$ cat src/rtl/spi_master_param_if.sv
// Local-side transfer bundle for spi_master_param: word, mode and slave select in; received word and status out.
// master = control logic issuing transfers, slave = the SPI engine serving them.
interface spi_master_param_if #(
    parameter int DATA_WIDTH = 8,
    parameter int CS_SEL_W   = 1
);
    logic [DATA_WIDTH-1:0] data_in;
    logic                  load;
    logic [CS_SEL_W-1:0]   cs_sel;
    logic                  cpol;
    logic                  cpha;
    logic                  lsb_first;
    logic [DATA_WIDTH-1:0] data_out;
    logic                  ready;
    logic                  done;

    modport master (output data_in, load, cs_sel, cpol, cpha, lsb_first,
                    input  data_out, ready, done);
    modport slave  (input  data_in, load, cs_sel, cpol, cpha, lsb_first,
                    output data_out, ready, done);
endinterface

$ cat src/rtl/spi_master_param.sv
// Full-duplex SPI master: DATA_WIDTH words, CLK_DIV divider, CPOL/CPHA, MSB/LSB-first, NUM_CS selects; option SPI_LOOPBACK_EN.
// Latency load->done (2*DATA_WIDTH+1)*CLK_DIV clk; load is ignored while ready=0 (no queueing).
module spi_master_param #(
    parameter int DATA_WIDTH = 8,
    parameter int CLK_DIV    = 2,
    parameter int NUM_CS     = 1,
    parameter int CS_SEL_W   = 1
) (
    input  logic              clk,
    input  logic              reset,
    spi_master_param_if.slave ctl,
`ifdef SPI_LOOPBACK_EN
    input  logic              loopback,
`endif
    output logic              mosi,
    input  logic              miso,
    output logic              sclk,
    output logic [NUM_CS-1:0] cs_n
);
    localparam int DIV_W = $clog2(CLK_DIV) + 1;
    localparam int CNT_W = $clog2(2 * DATA_WIDTH) + 1;
    localparam logic [DIV_W-1:0] DIV_LAST  = DIV_W'(CLK_DIV - 1);
    localparam logic [CNT_W-1:0] EDGE_LAST = CNT_W'(2 * DATA_WIDTH);

    typedef enum logic [1:0] {IDLE, SETUP, TRANSFER, HOLD} state_t;
    state_t state_q, state_d;

    logic [DIV_W-1:0]      div_q;
    logic [CNT_W-1:0]      edge_q, edge_k;
    logic [DATA_WIDTH-1:0] tx_q, tx_nxt, rx_q;
    logic                  cpol_q, cpha_q, lsb_q;
    logic                  start, tick, toggle, drive, sample, finish, rx_bit;
    logic [NUM_CS-1:0]     cs_sel_n;

    assign start  = ctl.load && ctl.ready;
    assign tick   = (state_q != IDLE) && (div_q == DIV_LAST);
    assign edge_k = edge_q + CNT_W'(1);
    assign tx_nxt = lsb_q ? (tx_q >> 1) : (tx_q << 1);

`ifdef SPI_LOOPBACK_EN
    logic lb_q;
    assign rx_bit = lb_q ? mosi : miso;
`else
    assign rx_bit = miso;
`endif

    // Out-of-range selects decode to no active line; loopback keeps every slave deselected.
    always_comb begin
        cs_sel_n = '1;
        for (int i = 0; i < NUM_CS; i++)
            if (ctl.cs_sel == CS_SEL_W'(i)) cs_sel_n[i] = 1'b0;
`ifdef SPI_LOOPBACK_EN
        if (loopback) cs_sel_n = '1;
`endif
    end

    always_ff @(posedge clk or negedge reset) begin
        if (!reset) state_q <= IDLE;
        else        state_q <= state_d;
    end

    always_comb begin
        state_d = state_q;
        case (state_q)
            IDLE:     if (start) state_d = SETUP;
            SETUP:    if (tick) state_d = TRANSFER;
            TRANSFER: if (tick && edge_k == EDGE_LAST) state_d = HOLD;
            HOLD:     if (tick) state_d = IDLE;
            default:  state_d = IDLE;
        endcase
    end

    // edge_k is the SCLK edge number taken on this tick; odd = leading edge.
    always_comb begin
        toggle = 1'b0;
        drive  = 1'b0;
        sample = 1'b0;
        finish = 1'b0;
        case (state_q)
            SETUP, TRANSFER: begin
                if (tick) begin
                    toggle = 1'b1;
                    sample = edge_k[0] ^ cpha_q;
                    drive  = cpha_q ? (edge_k[0] && edge_k != CNT_W'(1))
                                    : (!edge_k[0] && edge_k != EDGE_LAST);
                end
            end
            HOLD:    finish = tick;
            default: ;
        endcase
    end

    always_ff @(posedge clk or negedge reset) begin
        if (!reset) begin
            div_q        <= '0;
            edge_q       <= '0;
            tx_q         <= '0;
            rx_q         <= '0;
            cpol_q       <= 1'b0;
            cpha_q       <= 1'b0;
            lsb_q        <= 1'b0;
`ifdef SPI_LOOPBACK_EN
            lb_q         <= 1'b0;
`endif
            ctl.data_out <= '0;
            ctl.ready    <= 1'b1;
            ctl.done     <= 1'b0;
            mosi         <= 1'b0;
            sclk         <= 1'b0;
            cs_n         <= '1;
        end else begin
            ctl.done <= 1'b0;
            if (start) begin
                tx_q      <= ctl.data_in;
                cpol_q    <= ctl.cpol;
                cpha_q    <= ctl.cpha;
                lsb_q     <= ctl.lsb_first;
`ifdef SPI_LOOPBACK_EN
                lb_q      <= loopback;
`endif
                ctl.ready <= 1'b0;
                cs_n      <= cs_sel_n;
                sclk      <= ctl.cpol;
                mosi      <= ctl.lsb_first ? ctl.data_in[0] : ctl.data_in[DATA_WIDTH-1];
                div_q     <= '0;
                edge_q    <= '0;
            end else if (state_q != IDLE) begin
                div_q <= tick ? '0 : div_q + DIV_W'(1);
                if (toggle) begin
                    sclk   <= ~sclk;
                    edge_q <= edge_k;
                end
                if (drive) begin
                    tx_q <= tx_nxt;
                    mosi <= lsb_q ? tx_nxt[0] : tx_nxt[DATA_WIDTH-1];
                end
                if (sample)
                    rx_q <= lsb_q ? {rx_bit, rx_q[DATA_WIDTH-1:1]} : {rx_q[DATA_WIDTH-2:0], rx_bit};
                if (finish) begin
                    cs_n         <= '1;
                    ctl.data_out <= rx_q;
                    ctl.done     <= 1'b1;
                    ctl.ready    <= 1'b1;
                end
            end
        end
    end
endmodule
$ cat src/flat_wrapper.sv
// flat-port wrapper written by rule: the top's interface ports become plain ports
module spi_master_param_flat 
#(
    parameter int DATA_WIDTH = 8,
    parameter int CLK_DIV    = 2,
    parameter int NUM_CS     = 1,
    parameter int CS_SEL_W   = 1
)
  (clk, reset, mosi, miso, sclk, cs_n, ctl_data_in, ctl_load, ctl_cs_sel, ctl_cpol, ctl_cpha, ctl_lsb_first, ctl_data_out, ctl_ready, ctl_done);
  spi_master_param_if #(.DATA_WIDTH(DATA_WIDTH), .CS_SEL_W(CS_SEL_W)) ctl_i ();
  input  logic clk;
  input  logic reset;
  output logic mosi;
  input  logic miso;
  output logic sclk;
  output logic [NUM_CS-1:0] cs_n;
  input wire logic [$bits(ctl_i.data_in)-1:0] ctl_data_in;
  input wire logic [$bits(ctl_i.load)-1:0] ctl_load;
  input wire logic [$bits(ctl_i.cs_sel)-1:0] ctl_cs_sel;
  input wire logic [$bits(ctl_i.cpol)-1:0] ctl_cpol;
  input wire logic [$bits(ctl_i.cpha)-1:0] ctl_cpha;
  input wire logic [$bits(ctl_i.lsb_first)-1:0] ctl_lsb_first;
  output wire logic [$bits(ctl_i.data_out)-1:0] ctl_data_out;
  output wire logic [$bits(ctl_i.ready)-1:0] ctl_ready;
  output wire logic [$bits(ctl_i.done)-1:0] ctl_done;
  assign ctl_i.data_in = ctl_data_in;
  assign ctl_i.load = ctl_load;
  assign ctl_i.cs_sel = ctl_cs_sel;
  assign ctl_i.cpol = ctl_cpol;
  assign ctl_i.cpha = ctl_cpha;
  assign ctl_i.lsb_first = ctl_lsb_first;
  assign ctl_data_out = ctl_i.data_out;
  assign ctl_ready = ctl_i.ready;
  assign ctl_done = ctl_i.done;
  spi_master_param #(.DATA_WIDTH(DATA_WIDTH), .CLK_DIV(CLK_DIV), .NUM_CS(NUM_CS), .CS_SEL_W(CS_SEL_W)) u_core (.clk(clk), .reset(reset), .ctl(ctl_i), .mosi(mosi), .miso(miso), .sclk(sclk), .cs_n(cs_n));
endmodule
$ cat config.mk
export PLATFORM = asap7
export DESIGN_NAME = spi_master_param_flat
export DESIGN_NICKNAME = d
export VERILOG_FILES = /design/src/rtl/spi_master_param_if.sv /design/src/rtl/spi_master_param.sv /design/src/flat_wrapper.sv
export SDC_FILE = /design/constraint.sdc
export NUM_CORES = 1
export LEC_CHECK = 0
export ABC_AREA = 1
export BUFFER_PORTS_ARGS = -buffer_cell BUFx2_ASAP7_75t_R
export CORE_ASPECT_RATIO = 0.75
export CORE_MARGIN = 1
export CORE_UTILIZATION = 45
export CORNER = BC
export DETAILED_ROUTE_END_ITERATION = 10
export GPL_TIMING_DRIVEN = 0
export MAX_ROUTING_LAYER = M5
export PLACE_DENSITY = 0.66
export SYNTH_ARGS = -nofsm -noshare
export SYNTH_HDL_FRONTEND = slang
export SYNTH_SLANG_ARGS = --single-unit
export TNS_END_PERCENT = 5
$ cat constraint.sdc
# times in ps, capacitances in fF
create_clock -name clk -period 452 [get_ports clk]
set_input_delay 45.2 -clock clk [delete_from_list [all_inputs] [get_ports clk]]
set_output_delay 45.2 -clock clk [all_outputs]
set_load 1 [all_outputs]
## Word-level counts from Yosys, hierarchy flattened

Cells that the tools add are included.
Widths: inputs -> output; s select.

| storage, ports and cells | value |
|---|---|
| bits in registers | 40 |
| input bits | 16 |

| operators by class | value |
|---|---|
| add/subtract/negate cells | 2 |
| muxes and demuxes | 40 |
| bitwise logic cells | 3 |
| reductions and logical operators | 19 |
| equal/unequal tests | 11 |

Operator list:

| operator | count |
|---|---|
| $mux 8 | 5 |
| $mux 1 | 24 |
| $mux 5 | 3 |
| $mux 2 | 7 |
| $reduce_bool 2->1 | 5 |
| $ne 2x1->1 const B | 4 |
| $pmux 2 s4 | 1 |
| $reduce_and 2->1 | 3 |
| $reduce_and 3->1 | 2 |
| $add 5x1->5 const B | 1 |
| $eq 5x5->1 const B | 1 |
| $logic_and 1x1->1 | 5 |
| $ne 5x1->1 const B | 1 |
| $ne 5x5->1 const B | 1 |
| $eq 2x1->1 const B | 2 |
| $eq 2x2->1 const B | 2 |
| $reduce_and 4->1 | 1 |
| $add 2x1->2 const B | 1 |
| $logic_not 2->1 | 1 |
| $not 1->1 | 2 |
| $reduce_or 2->1 | 1 |
| $logic_not 1->1 | 1 |
| $xor 1x1->1 | 1 |

## Depth between registers and ports, before layout

Gate-level depths: netlist of the first run.

| logic depth | value |
|---|---|
| word-level depth | 9 |
| gate-level depth with buffers | 9 |

## Worst setup path before layout of the first run

Ideal clock, no wire load.

| timing | value |
|---|---|
| path kind | reg2reg |
| start | register u_core.state_q[1] |
| end | register u_core.rx_q[4] |
| arrival time | 171.2 ps |
| library setup time | 14.6 ps |
| buffers on the path | 1 |
| path slack | 266.2 ps |
| stages on the path, launching flop included | 9 |
| cells stage by stage | DFFASRHQNx1 -> AND2x4 -> NOR2x2 -> NAND2x2 -> INVx6 -> NAND2x2 -> BUFx12f -> NAND2x2 -> OA21x2 |

| on the way | value |
|---|---|
| longest elaborated chain between the ends | 5 |

RTL lines:

| what | line | text |
|---|---|---|
| start, declared | spi_master_param.sv:26 | `state_t state_q, state_d;` |
| start signal, assigned | spi_master_param.sv:59 | `else state_q <= state_d;` |
| $reduce_bool 2->1 | spi_master_param.sv:36, spi_master_param.sv:127 |  |
| $logic_and 1x1->1 | spi_master_param.sv:36 | `assign tick = (state_q != IDLE) && (div_q == DIV_LAST);` |
| $mux 1 | spi_master_param.sv:81 | `if (tick) begin` |
| $mux 1 | spi_master_param.sv:79 | `case (state_q)` |
| $reduce_and 3->1 (no line) (*) | - |  |
| end signal, assigned | spi_master_param.sv:138 | `rx_q <= lsb_q ? {rx_bit, rx_q[DATA_WIDTH-1:1]} : {rx_q[DATA_WIDTH-2:0], rx_bit};` |
| end, declared | spi_master_param.sv:30 | `logic [DATA_WIDTH-1:0] tx_q, tx_nxt, rx_q;` |

Every way passes the cells marked *; elsewhere a longest branch is shown, timed or not.
A chain may end at the register's enable or synchronous reset.

## Final worst setup path of the first run

| timing | value |
|---|---|
| start | register u_core.state_q[0] |
| end | register u_core.rx_q[4] |

Same word-level chain as after synthesis.

==> results of run 1 <==
==> area by class of cell <==
cell class | instances | area [um^2] | share of cell area (%)
plain buffers | 10 | 1.20 | 2.92
flip-flops and latches | 40 | 15.2 | 37.0
well taps | 54 | 1.57 | 3.84
clock buffers | 6 | 0.598 | 1.46
multi-input cells | 153 | 16.6 | 40.5
inverters | 40 | 1.88 | 4.59
tie cells | 40 | 1.75 | 4.27
repair buffers | 28 | 2.04 | 4.98
clock inverters | 2 | 0.160 | 0.392
==> per-stage QoR <==
step           power, W  std cells  hold slack [ps]
2_1_floorplan  0.000115        283             19.4
3_3_place_gp   0.000123        365             42.6
3_5_place_dp   0.000123        365             43.0
4_1_cts        0.000202        373             14.1
5_1_grt        0.000207        373             13.2
6_report       0.000200        373             15.3
==> report_power, final <==
part           internal [W]  switching, W  leakage, nW
sequential        0.0000921    0.00000285         4.45
clock             0.0000328     0.0000471        0.560
combinational    0.00000911     0.0000162         17.0
total              0.000134     0.0000661         22.0
==> cell families after synthesis <==
family | share of synthesized area (%)
AO/OA/AOI/OAI | 22.4
other | 0.125
buffers and inverters | 8.82
AND/OR/NAND/NOR | 24.7
flip-flops | 43.5
XOR/XNOR | 0.460
==> synth_stat cells (all sizes together) <==
| cell | number | area, um^2 |
|---|---|---|
| DFFASRHQN | 40 | 15.2 |
| INV | 40 | 1.88 |
| NOR2 | 32 | 3.03 |
| AO21 | 28 | 2.52 |
| NAND2 | 24 | 2.33 |
| OAI21 | 18 | 2.10 |
| OA21 | 11 | 1.12 |
| BUF | 10 | 1.20 |
| NAND3 | 10 | 1.60 |
| AND2 | 8 | 0.758 |
| AOI221 | 7 | 1.43 |
| AND3 | 6 | 0.525 |
| AO22 | 2 | 0.262 |
| AOI21 | 2 | 0.233 |
| AND4 | 1 | 0.102 |
| AO221 | 1 | 0.146 |
| NOR3 | 1 | 0.160 |
| OR4 | 1 | 0.102 |
| TIEHI | 1 | 0.0437 |
| XOR2 | 1 | 0.160 |
==> flip-flops by register name, summed over array words and instances, names as in the netlist <==
register	count
u_core.ctl.done	1
u_core.div_q	2
u_core.ctl.ready	1
u_core.cpha_q	1
u_core.tx_q	8
u_core.state_q	2
u_core.edge_q	5
u_core.lsb_q	1
u_core.cs_n	1
u_core.ctl.data_out	8
u_core.sclk	1
u_core.mosi	1
u_core.rx_q	8
==> worst max path at each step <==
stage	to	cells past startpoint
floorplan	u_core.rx_q[4]$_DFFE_PN0P_	8
global placement	u_core.rx_q[4]$_DFFE_PN0P_	8
detailed placement	u_core.rx_q[4]$_DFFE_PN0P_	8
CTS	u_core.rx_q[4]$_DFFE_PN0P_	7
global route	u_core.rx_q[6]$_DFFE_PN0P_	7
finish	u_core.rx_q[4]$_DFFE_PN0P_	7
==> metal layers <==
| metal | vias to the layer above | part of all wire [%] | GRT usage (%) |
|---|---|---|---|
| M2 | 1245 | 48 | 16.6 |
| M4 | 21 | 5.7 | 1.72 |
| M3 | 95 | 44 | 12.3 |
| M1 | 896 | - | - |
| M5 | 0 | 2.5 | 1.70 |
| M6 | 0 | 0 | - |
| M7 | - | 0 | - |
==> cell usage in the layout, fill, tap and decap left out, drive strengths merged, types with 2 or more instances in the layout <==
cell / count
DFFASRHQN: 40
AO21: 28
INV: 42
NOR2: 32
BUF: 44
NAND3: 10
OAI21: 18
AND2: 8
OA21: 11
AND3: 6
AOI221: 7
AO22: 2
TIEHI: 40
NAND2: 24
AOI21: 2
==> reports/qor.txt, run 1 <==
status - finished, final reports clean
Die ar. - 117 um^2
final net count - 334
final hold violations - 0
CP max FO - 10
reg2reg path depth - 7
H-tree levels - 2
R2R Path End - u_core.rx_q[4]$_DFFE_PN0P_
Post-Syn Area - 34.9 um^2
cells along the critical path - NOR2x2 -> NOR2x2 -> NAND2x2 -> INVx6 -> NAND2x2 -> BUFx12f -> OA21x2
drt pass-1 iters - 2
post-CTS setup buffers - 0
DRC viols - 0
number of global-route vias before repair - 2150
PnR worst setup slack - 244 ps
WL final - 593 um
Slowest-stage cell, CP - DFFASRHQNx1
share of cells above drive strength 1 - 25.7%
Core Util, Final - 55.6%
FF+latch count, synth - 40
Clock Skew - 4.10 ps
CTS buffer count - 5
Resized Gates After CTS - 0
max cap viols - 0
CTS Hold Buffers Added - 0
VDD IR max - 2590 uV
clock root buffer - BUFx2
core area - 73.6 um^2
Detail Route Antenna Nets - 0
CP Data Required Time - 479 ps
Hold Startpoint - ctl_cpha
via count - 2257
M3 WL post-DR - 260 um
Leakage Power - 22.0 nW
Initial Utilization - 47.4%
Vias/cell - 6.05
Max Freq - 4800 MHz
Critical R2R Launch - u_core.state_q[0]$_DFFE_PN0P_
n_diodes - 0
M2 wire length - 282 um
largest net degree at the start of global routing - 41
Die Wd - 12.2 um
r2r setup slk - 244 ps
RSZ-0062 raised after global routing - false
I/O pins - 29
normalized max-slew margin - 56.1%
post-synthesis sequential area ratio - 43.5%
DRT iter0 DRCs - 26
setup tns final - 0 ps
CTS Sinks - 40
WHS Endpoint - u_core.cpha_q$_DFFE_PN0P_
Layout area overhead - 17.4%
synthesized instance count - 244
worst hold path class - input pin to flip-flop
Worst-Skew Late Latency - 40 ps
Setup CP Type - flip-flop to flip-flop
gpl congestion - 0.564
maximum clock path buffer count - 2
Worst-Margin Slew - 140 ps
Crit. Startpoint - u_core.state_q[0]$_DFFE_PN0P_
Ys Warns - 1
row cnt - 27
cell family with most CP delay - simple AND/OR/NAND/NOR gates
CTS tree - built
Port Buffers - 28
worst slack, placed - 253 ps
Final Setup Violations - 0
global-route wire length before repair - 985 um
die height - 9.62 um
all-layer global routing usage - 8.61%
WP buf/inv - 2
Worst-path clk slew - 30 ps
Avg Inst Size Synth - 0.143 um^2
Wirelength per Cell - 1.59 um
hold path depth - 2
Unique masters post-synth - 29
Tmin final - 208 ps
startpoint types - flip-flop
Final period util - 46.1%
Worst path max stage delay - 64 ps
# fillers - 414
Slew Viols, Final - 0
worst path arrival time - 236 ps
M4 wire length - 34 um
total gr overflow - 0
final instance area - 41.0 um^2
DP Area - 40.2 um^2
Power Density - 4890 nW/um^2
CP Capture Type - flip-flop
DP Wirelength - 452 um
(Power assumes the default switching activity.)
==> run 2, diff against run 1 <==
clock period = 200 ps   (was 452 ps; I/O delays follow)
==> run 2 against run 1 <==
Hold slack got worse by 15 ps. Routed wire length rose by 3.0%. Flip-flop and latch count stayed put. Via count grew 3.9%. Cell count is 3.2% higher.
==> reports/qor.txt, run 2 (synthesis results as in run 1) <==
largest net degree at the start of global routing - 41
max cap viols - 0
status - finished, final reports clean
worst path arrival time - 224 ps
worst hold path class - input pin to asynchronous set/reset pin
Sequential Area - 15.2 um^2
Final Setup Violations - 0
clock root buffer - BUFx2
reg2reg path depth - 7
RSZ-0062 raised after global routing - false
WL final - 611 um
DRT iter0 DRCs - 14
Worst path max stage delay - 60 ps
CP Capture Type - flip-flop
die height - 9.62 um
Die ar. - 117 um^2
NetSw - 0.000151 W
worst setup path endpoint - u_core.rx_q[4]$_DFFE_PN0P_
via count - 2344
gpl congestion - 0.564
Initial Utilization - 47.4%
non-filler instance count after layout - 385
placed cell count - 365
share of cells above drive strength 1 - 28.4%
Detail Route Antenna Nets - 0
Power Density - 10900 nW/um^2
Tmin final - 196 ps
Port Buffers - 28
CTS Sinks - 40
Slowest-stage cell, CP - DFFASRHQNx1
Worst-path clk slew - 30 ps
Clock Skew - 3.98 ps
top flop regs - u_core.ctl.data_out x8, u_core.rx_q x8, u_core.tx_q x8
CP Data Required Time - 228 ps
CTS tree - built
Crit. Startpoint - u_core.state_q[0]$_DFFE_PN0P_
row cnt - 27
startpoint types - flip-flop
Sw Share - 33.2%
Multi-input gate area - 16.6 um^2
Wirelength per Cell - 1.59 um
Vias/cell - 6.09
global-route wire length before repair - 996 um
Logic pwr share - 13.0%
all-layer global routing usage - 8.70%
normalized max-slew margin - 56.2%
DP Wirelength - 452 um
core area - 73.6 um^2
Critical R2R Launch - u_core.state_q[0]$_DFFE_PN0P_
Max Freq - 5110 MHz
drt pass-1 iters - 2
n_diodes - 0
commonest non-fill, non-tap cells in the layout - BUFx2, DFFASRHQNx1, TIEHIx1
Die Wd - 12.2 um
Slew Viols, Final - 0
Worst-Skew Late Latency - 41 ps
# fillers - 419
CTS buffer count - 5
number of global-route vias before repair - 2187
Final period util - 97.9%
Setup CP Type - flip-flop to flip-flop
power share of the sequential group - 47.1%
CP max FO - 10
maximum clock path buffer count - 2
cells along the critical path - NOR2x2 -> NOR2x2 -> NAND2x2 -> INVx6 -> NAND2x2 -> BUFx12f -> OA21x2
clock share of power - 39.9%
r2r setup slk - 4 ps
R2R Path End - u_core.rx_q[4]$_DFFE_PN0P_
Leakage Power - 23.3 nW
I/O pins - 29
final net count - 346
final hold violations - 0
DRC viols - 0
Pint - 0.000304 W
H-tree levels - 2
Layout area overhead - 20.2%
setup tns final - 0 ps
VDD IR max - 5450 uV
Worst-Margin Slew - 140 ps
total gr overflow - 0
==> run 2: worst min-delay path by stage <==
stage	startpoint	endpoint	slack, ps	cells past startpoint
after floorplan	reset	u_core.cs_n$_DFFE_PN1P_	-6	0
after global placement	ctl_cpha	u_core.cpha_q$_DFFE_PN0P_	35	2
after detailed placement	ctl_cpha	u_core.cpha_q$_DFFE_PN0P_	35	2
after CTS	ctl_cpha	u_core.cpha_q$_DFFE_PN0P_	0.6	3
after global routing	ctl_cpol	u_core.sclk$_DFFE_PN0P_	0.4	3
final	reset	u_core.sclk$_DFFE_PN0P_	0.4	1
==> run 2: cell type report <==
cell class | count | share of cell area (%)
buffer | 10 | 2.85
clock buffer | 6 | 1.43
clock inverter | 2 | 0.382
inverter | 40 | 4.49
multi-input combinational | 153 | 39.6
sequential | 40 | 36.2
tap | 54 | 3.76
tie | 40 | 4.17
timing repair buffer | 40 | 7.20
==> run 2: timing repair <==
action | 4_1_cts | 5_1_grt
gates resized for setup | 0 | 0
hold buffers | 4 | 1
hold endpoints to repair | 4 | 1
endpoints found under the setup margin | 5 | 5
pin swaps | 0 | 1
cloned | 0 | 0
setup buffers | 4 | 3
==> run 2: power groups by stage <==
stage / Clock (W) / Sequential [W] / Combinational [W]
6_report: 0.000182 / 0.000215 / 0.0000593
5_1_grt: 0.000192 / 0.000215 / 0.0000628
4_1_cts: 0.000185 / 0.000214 / 0.0000588
3_5_place_dp: 0 / 0.000221 / 0.0000570
3_3_place_gp: 0 / 0.000221 / 0.0000568
2_1_floorplan: 0 / 0.000220 / 0.0000395
==> run 2: critical path, delay by kind of cell, from the launching register on <==
family,cells,cell delay [ps]
compound gates,1,18
buf+inv,2,28
flops,1,60
simple gates,4,69
==> run 2: metal layers <==
layer | track usage [%] | up-vias | part of all wire, % | wire length, um
M7 | - | - | 0 | 0
M6 | - | 0 | 0 | 0
M5 | 1.82 | 0 | 2.5 | 15
M4 | 1.79 | 21 | 5.9 | 36
M3 | 12.5 | 97 | 45 | 277
M2 | 16.6 | 1306 | 46 | 282
M1 | - | 920 | - | -
==> run 2: metrics by stage <==
stage	power [W]	cell area [um^2]	setup slack [ps]	util (%)	hold WS, ps
2_1_floorplan	0.000259	36.6	14.2	-	-5.79
3_3_place_gp	0.000278	40.2	0.178	54.6	35.1
3_5_place_dp	0.000278	40.2	0.581	54.6	35.1
4_1_cts	0.000458	41.6	1.47	56.5	0.636
5_1_grt	0.000470	41.9	0.890	57.0	0.376
6_report	0.000456	41.9	4.12	57.0	0.408
==> run 3, diff against run 2 <==
CTS_BUF_LIST = BUFx8_ASAP7_75t_R   (was unset)
==> run 3 against run 2 <==
Sequential share of layout area shrank 0.22 points. Cell count shrank 0.26%. Sequential power is essentially flat. Design area grew 0.63%. Total power grew 11%. Clock-buffer cell count shrank 1. First-iteration DRC count shrank 14%. Die area is the same. Critical endpoint unchanged. Largest cell class unchanged. Largest power group is now the clock network.
==> reports/qor.txt, run 3 (synthesis results as in run 1) <==
commonest non-fill, non-tap cells in the layout - DFFASRHQNx1, TIEHIx1, INVx1
Slowest-stage cell, CP - DFFASRHQNx1
row cnt - 27
WP buf/inv - 2
all-layer global routing usage - 8.70%
Clock Skew - 1.73 ps
number of global-route vias before repair - 2198
Detail Route Antenna Nets - 0
largest net degree at the start of global routing - 41
Leakage Power - 23.6 nW
CTS Sinks - 40
cells along the critical path - NOR2x2 -> NOR2x2 -> NAND2x2 -> INVx6 -> NAND2x2 -> BUFx12f -> OA21x2
core area - 73.6 um^2
M4 wire length - 40 um
worst path arrival time - 216 ps
CP Capture Type - flip-flop
Port Buffers - 28
die height - 9.62 um
setup tns final - 0 ps
Hold Startpoint - ctl_cpha
worst-case hold slack - 7.95 ps
total gr overflow - 0
Worst path max stage delay - 56 ps
max cap viols - 0
Die ar. - 117 um^2
DP Wirelength - 452 um
CP max FO - 10
RSZ-0062 raised after global routing - false
WHS Endpoint - u_core.cpha_q$_DFFE_PN0P_
CTS tree - built
Die Wd - 12.2 um
Max Freq - 5200 MHz
Worst-Skew Late Latency - 36 ps
worst hold path class - input pin to flip-flop
Critical R2R Launch - u_core.state_q[0]$_DFFE_PN0P_
normalized max-slew margin - 58.0%
Worst-Margin Slew - 134 ps
I/O pins - 29
top flop regs - u_core.ctl.data_out x8, u_core.rx_q x8, u_core.tx_q x8
DRC viols - 0
M2 wire length - 279 um
Vias/cell - 6.06
n_diodes - 0
Slew Viols, Final - 0
Core Util, Final - 57.3%
Wirelength per Cell - 1.58 um
r2r setup slk - 8 ps
cell family with most CP delay - simple AND/OR/NAND/NOR gates
Final period util - 96.2%
Tmin final - 192 ps
Final Setup Violations - 0
gpl congestion - 0.564
global-route wire length before repair - 996 um
CTS buffer count - 5
startpoint types - flip-flop
via count - 2328
Layout area overhead - 21.0%
clock root buffer - BUFx8
CP Data Required Time - 223 ps
M3 WL post-DR - 271 um
final net count - 345
hold path depth - 3
R2R Path End - u_core.rx_q[4]$_DFFE_PN0P_
reg2reg path depth - 7
VDD IR max - 4260 uV
Setup CP Type - flip-flop to flip-flop
Power Density - 12000 nW/um^2
final hold violations - 0
status - finished, final reports clean
Worst-path clk slew - 13 ps
share of cells above drive strength 1 - 28.2%
WL final - 608 um
H-tree levels - 2
Tot Pwr - 0.000507 W
DRT iter0 DRCs - 12
Initial Utilization - 47.4%
maximum clock path buffer count - 2
drt pass-1 iters - 2
==> run 3: where the power goes <==
part / internal (W) / switching (W)
combinational: 0.0000219 / 0.0000369
clock: 0.000121 / 0.000111
sequential: 0.000210 / 0.00000645
==> run 3: worst reg2reg max path, stage by stage (launching register included) <==
cell         delay [ps]
DFFASRHQNx1          56
NOR2x2               20
NOR2x2               16
NAND2x2              20
INVx6                13
NAND2x2              16
BUFx12f              18
OA21x2               20
==> run 3: final cells by class <==
class	count	area [um^2]
tap	54	1.57
fill	414	31.4
inverter	40	1.88
timing repair buffer	39	2.95
clock buffer	5	0.875
clock inverter	3	0.219
multi-input combinational	153	16.6
tie	40	1.75
buffer	10	1.20
sequential	40	15.2
==> run 3: worst max path at each step <==
stage	startpoint	end	slack (ps)	cells after the start
3_3_place_gp	u_core.state_q[1]$_DFFE_PN0P_	u_core.rx_q[4]$_DFFE_PN0P_	0.2	8
6_report	u_core.state_q[0]$_DFFE_PN0P_	u_core.rx_q[4]$_DFFE_PN0P_	8	7
3_5_place_dp	u_core.state_q[1]$_DFFE_PN0P_	u_core.rx_q[4]$_DFFE_PN0P_	0.6	8
5_1_grt	u_core.state_q[0]$_DFFE_PN0P_	u_core.rx_q[6]$_DFFE_PN0P_	3	7
2_1_floorplan	u_core.state_q[1]$_DFFE_PN0P_	u_core.rx_q[4]$_DFFE_PN0P_	14	8
4_1_cts	u_core.state_q[0]$_DFFE_PN0P_	u_core.rx_q[4]$_DFFE_PN0P_	5	7
==> run 3: per-stage QoR <==
stage                     cells  setup slack (ps)  area [um^2]
after floorplan             283              14.2         36.6
after global placement      365             0.178         40.2
after detailed placement    365             0.581         40.2
after CTS                   381              4.78         41.9
after global routing        384              2.67         42.2
final                       384              7.52         42.2
==> run 3: repair_timing <==
action                                 in CTS  in global routing
resized for setup                           0                  0
setup endpoints to repair                   2                  5
gates cloned                                0                  0
pin swaps                                   0                  1
setup buffers                               4                  3
endpoints found under the hold margin       4                  0
hold buffers                                4                  0
==> run 3: metal layers <==
layer,vias to the layer above,global-route usage (%),share of wire [%]
M7,-,-,0
M6,0,-,0
M5,0,1.82,2.8
M4,24,1.79,6.6
M3,106,12.5,45
M2,1280,16.6,46
M1,918,-,-
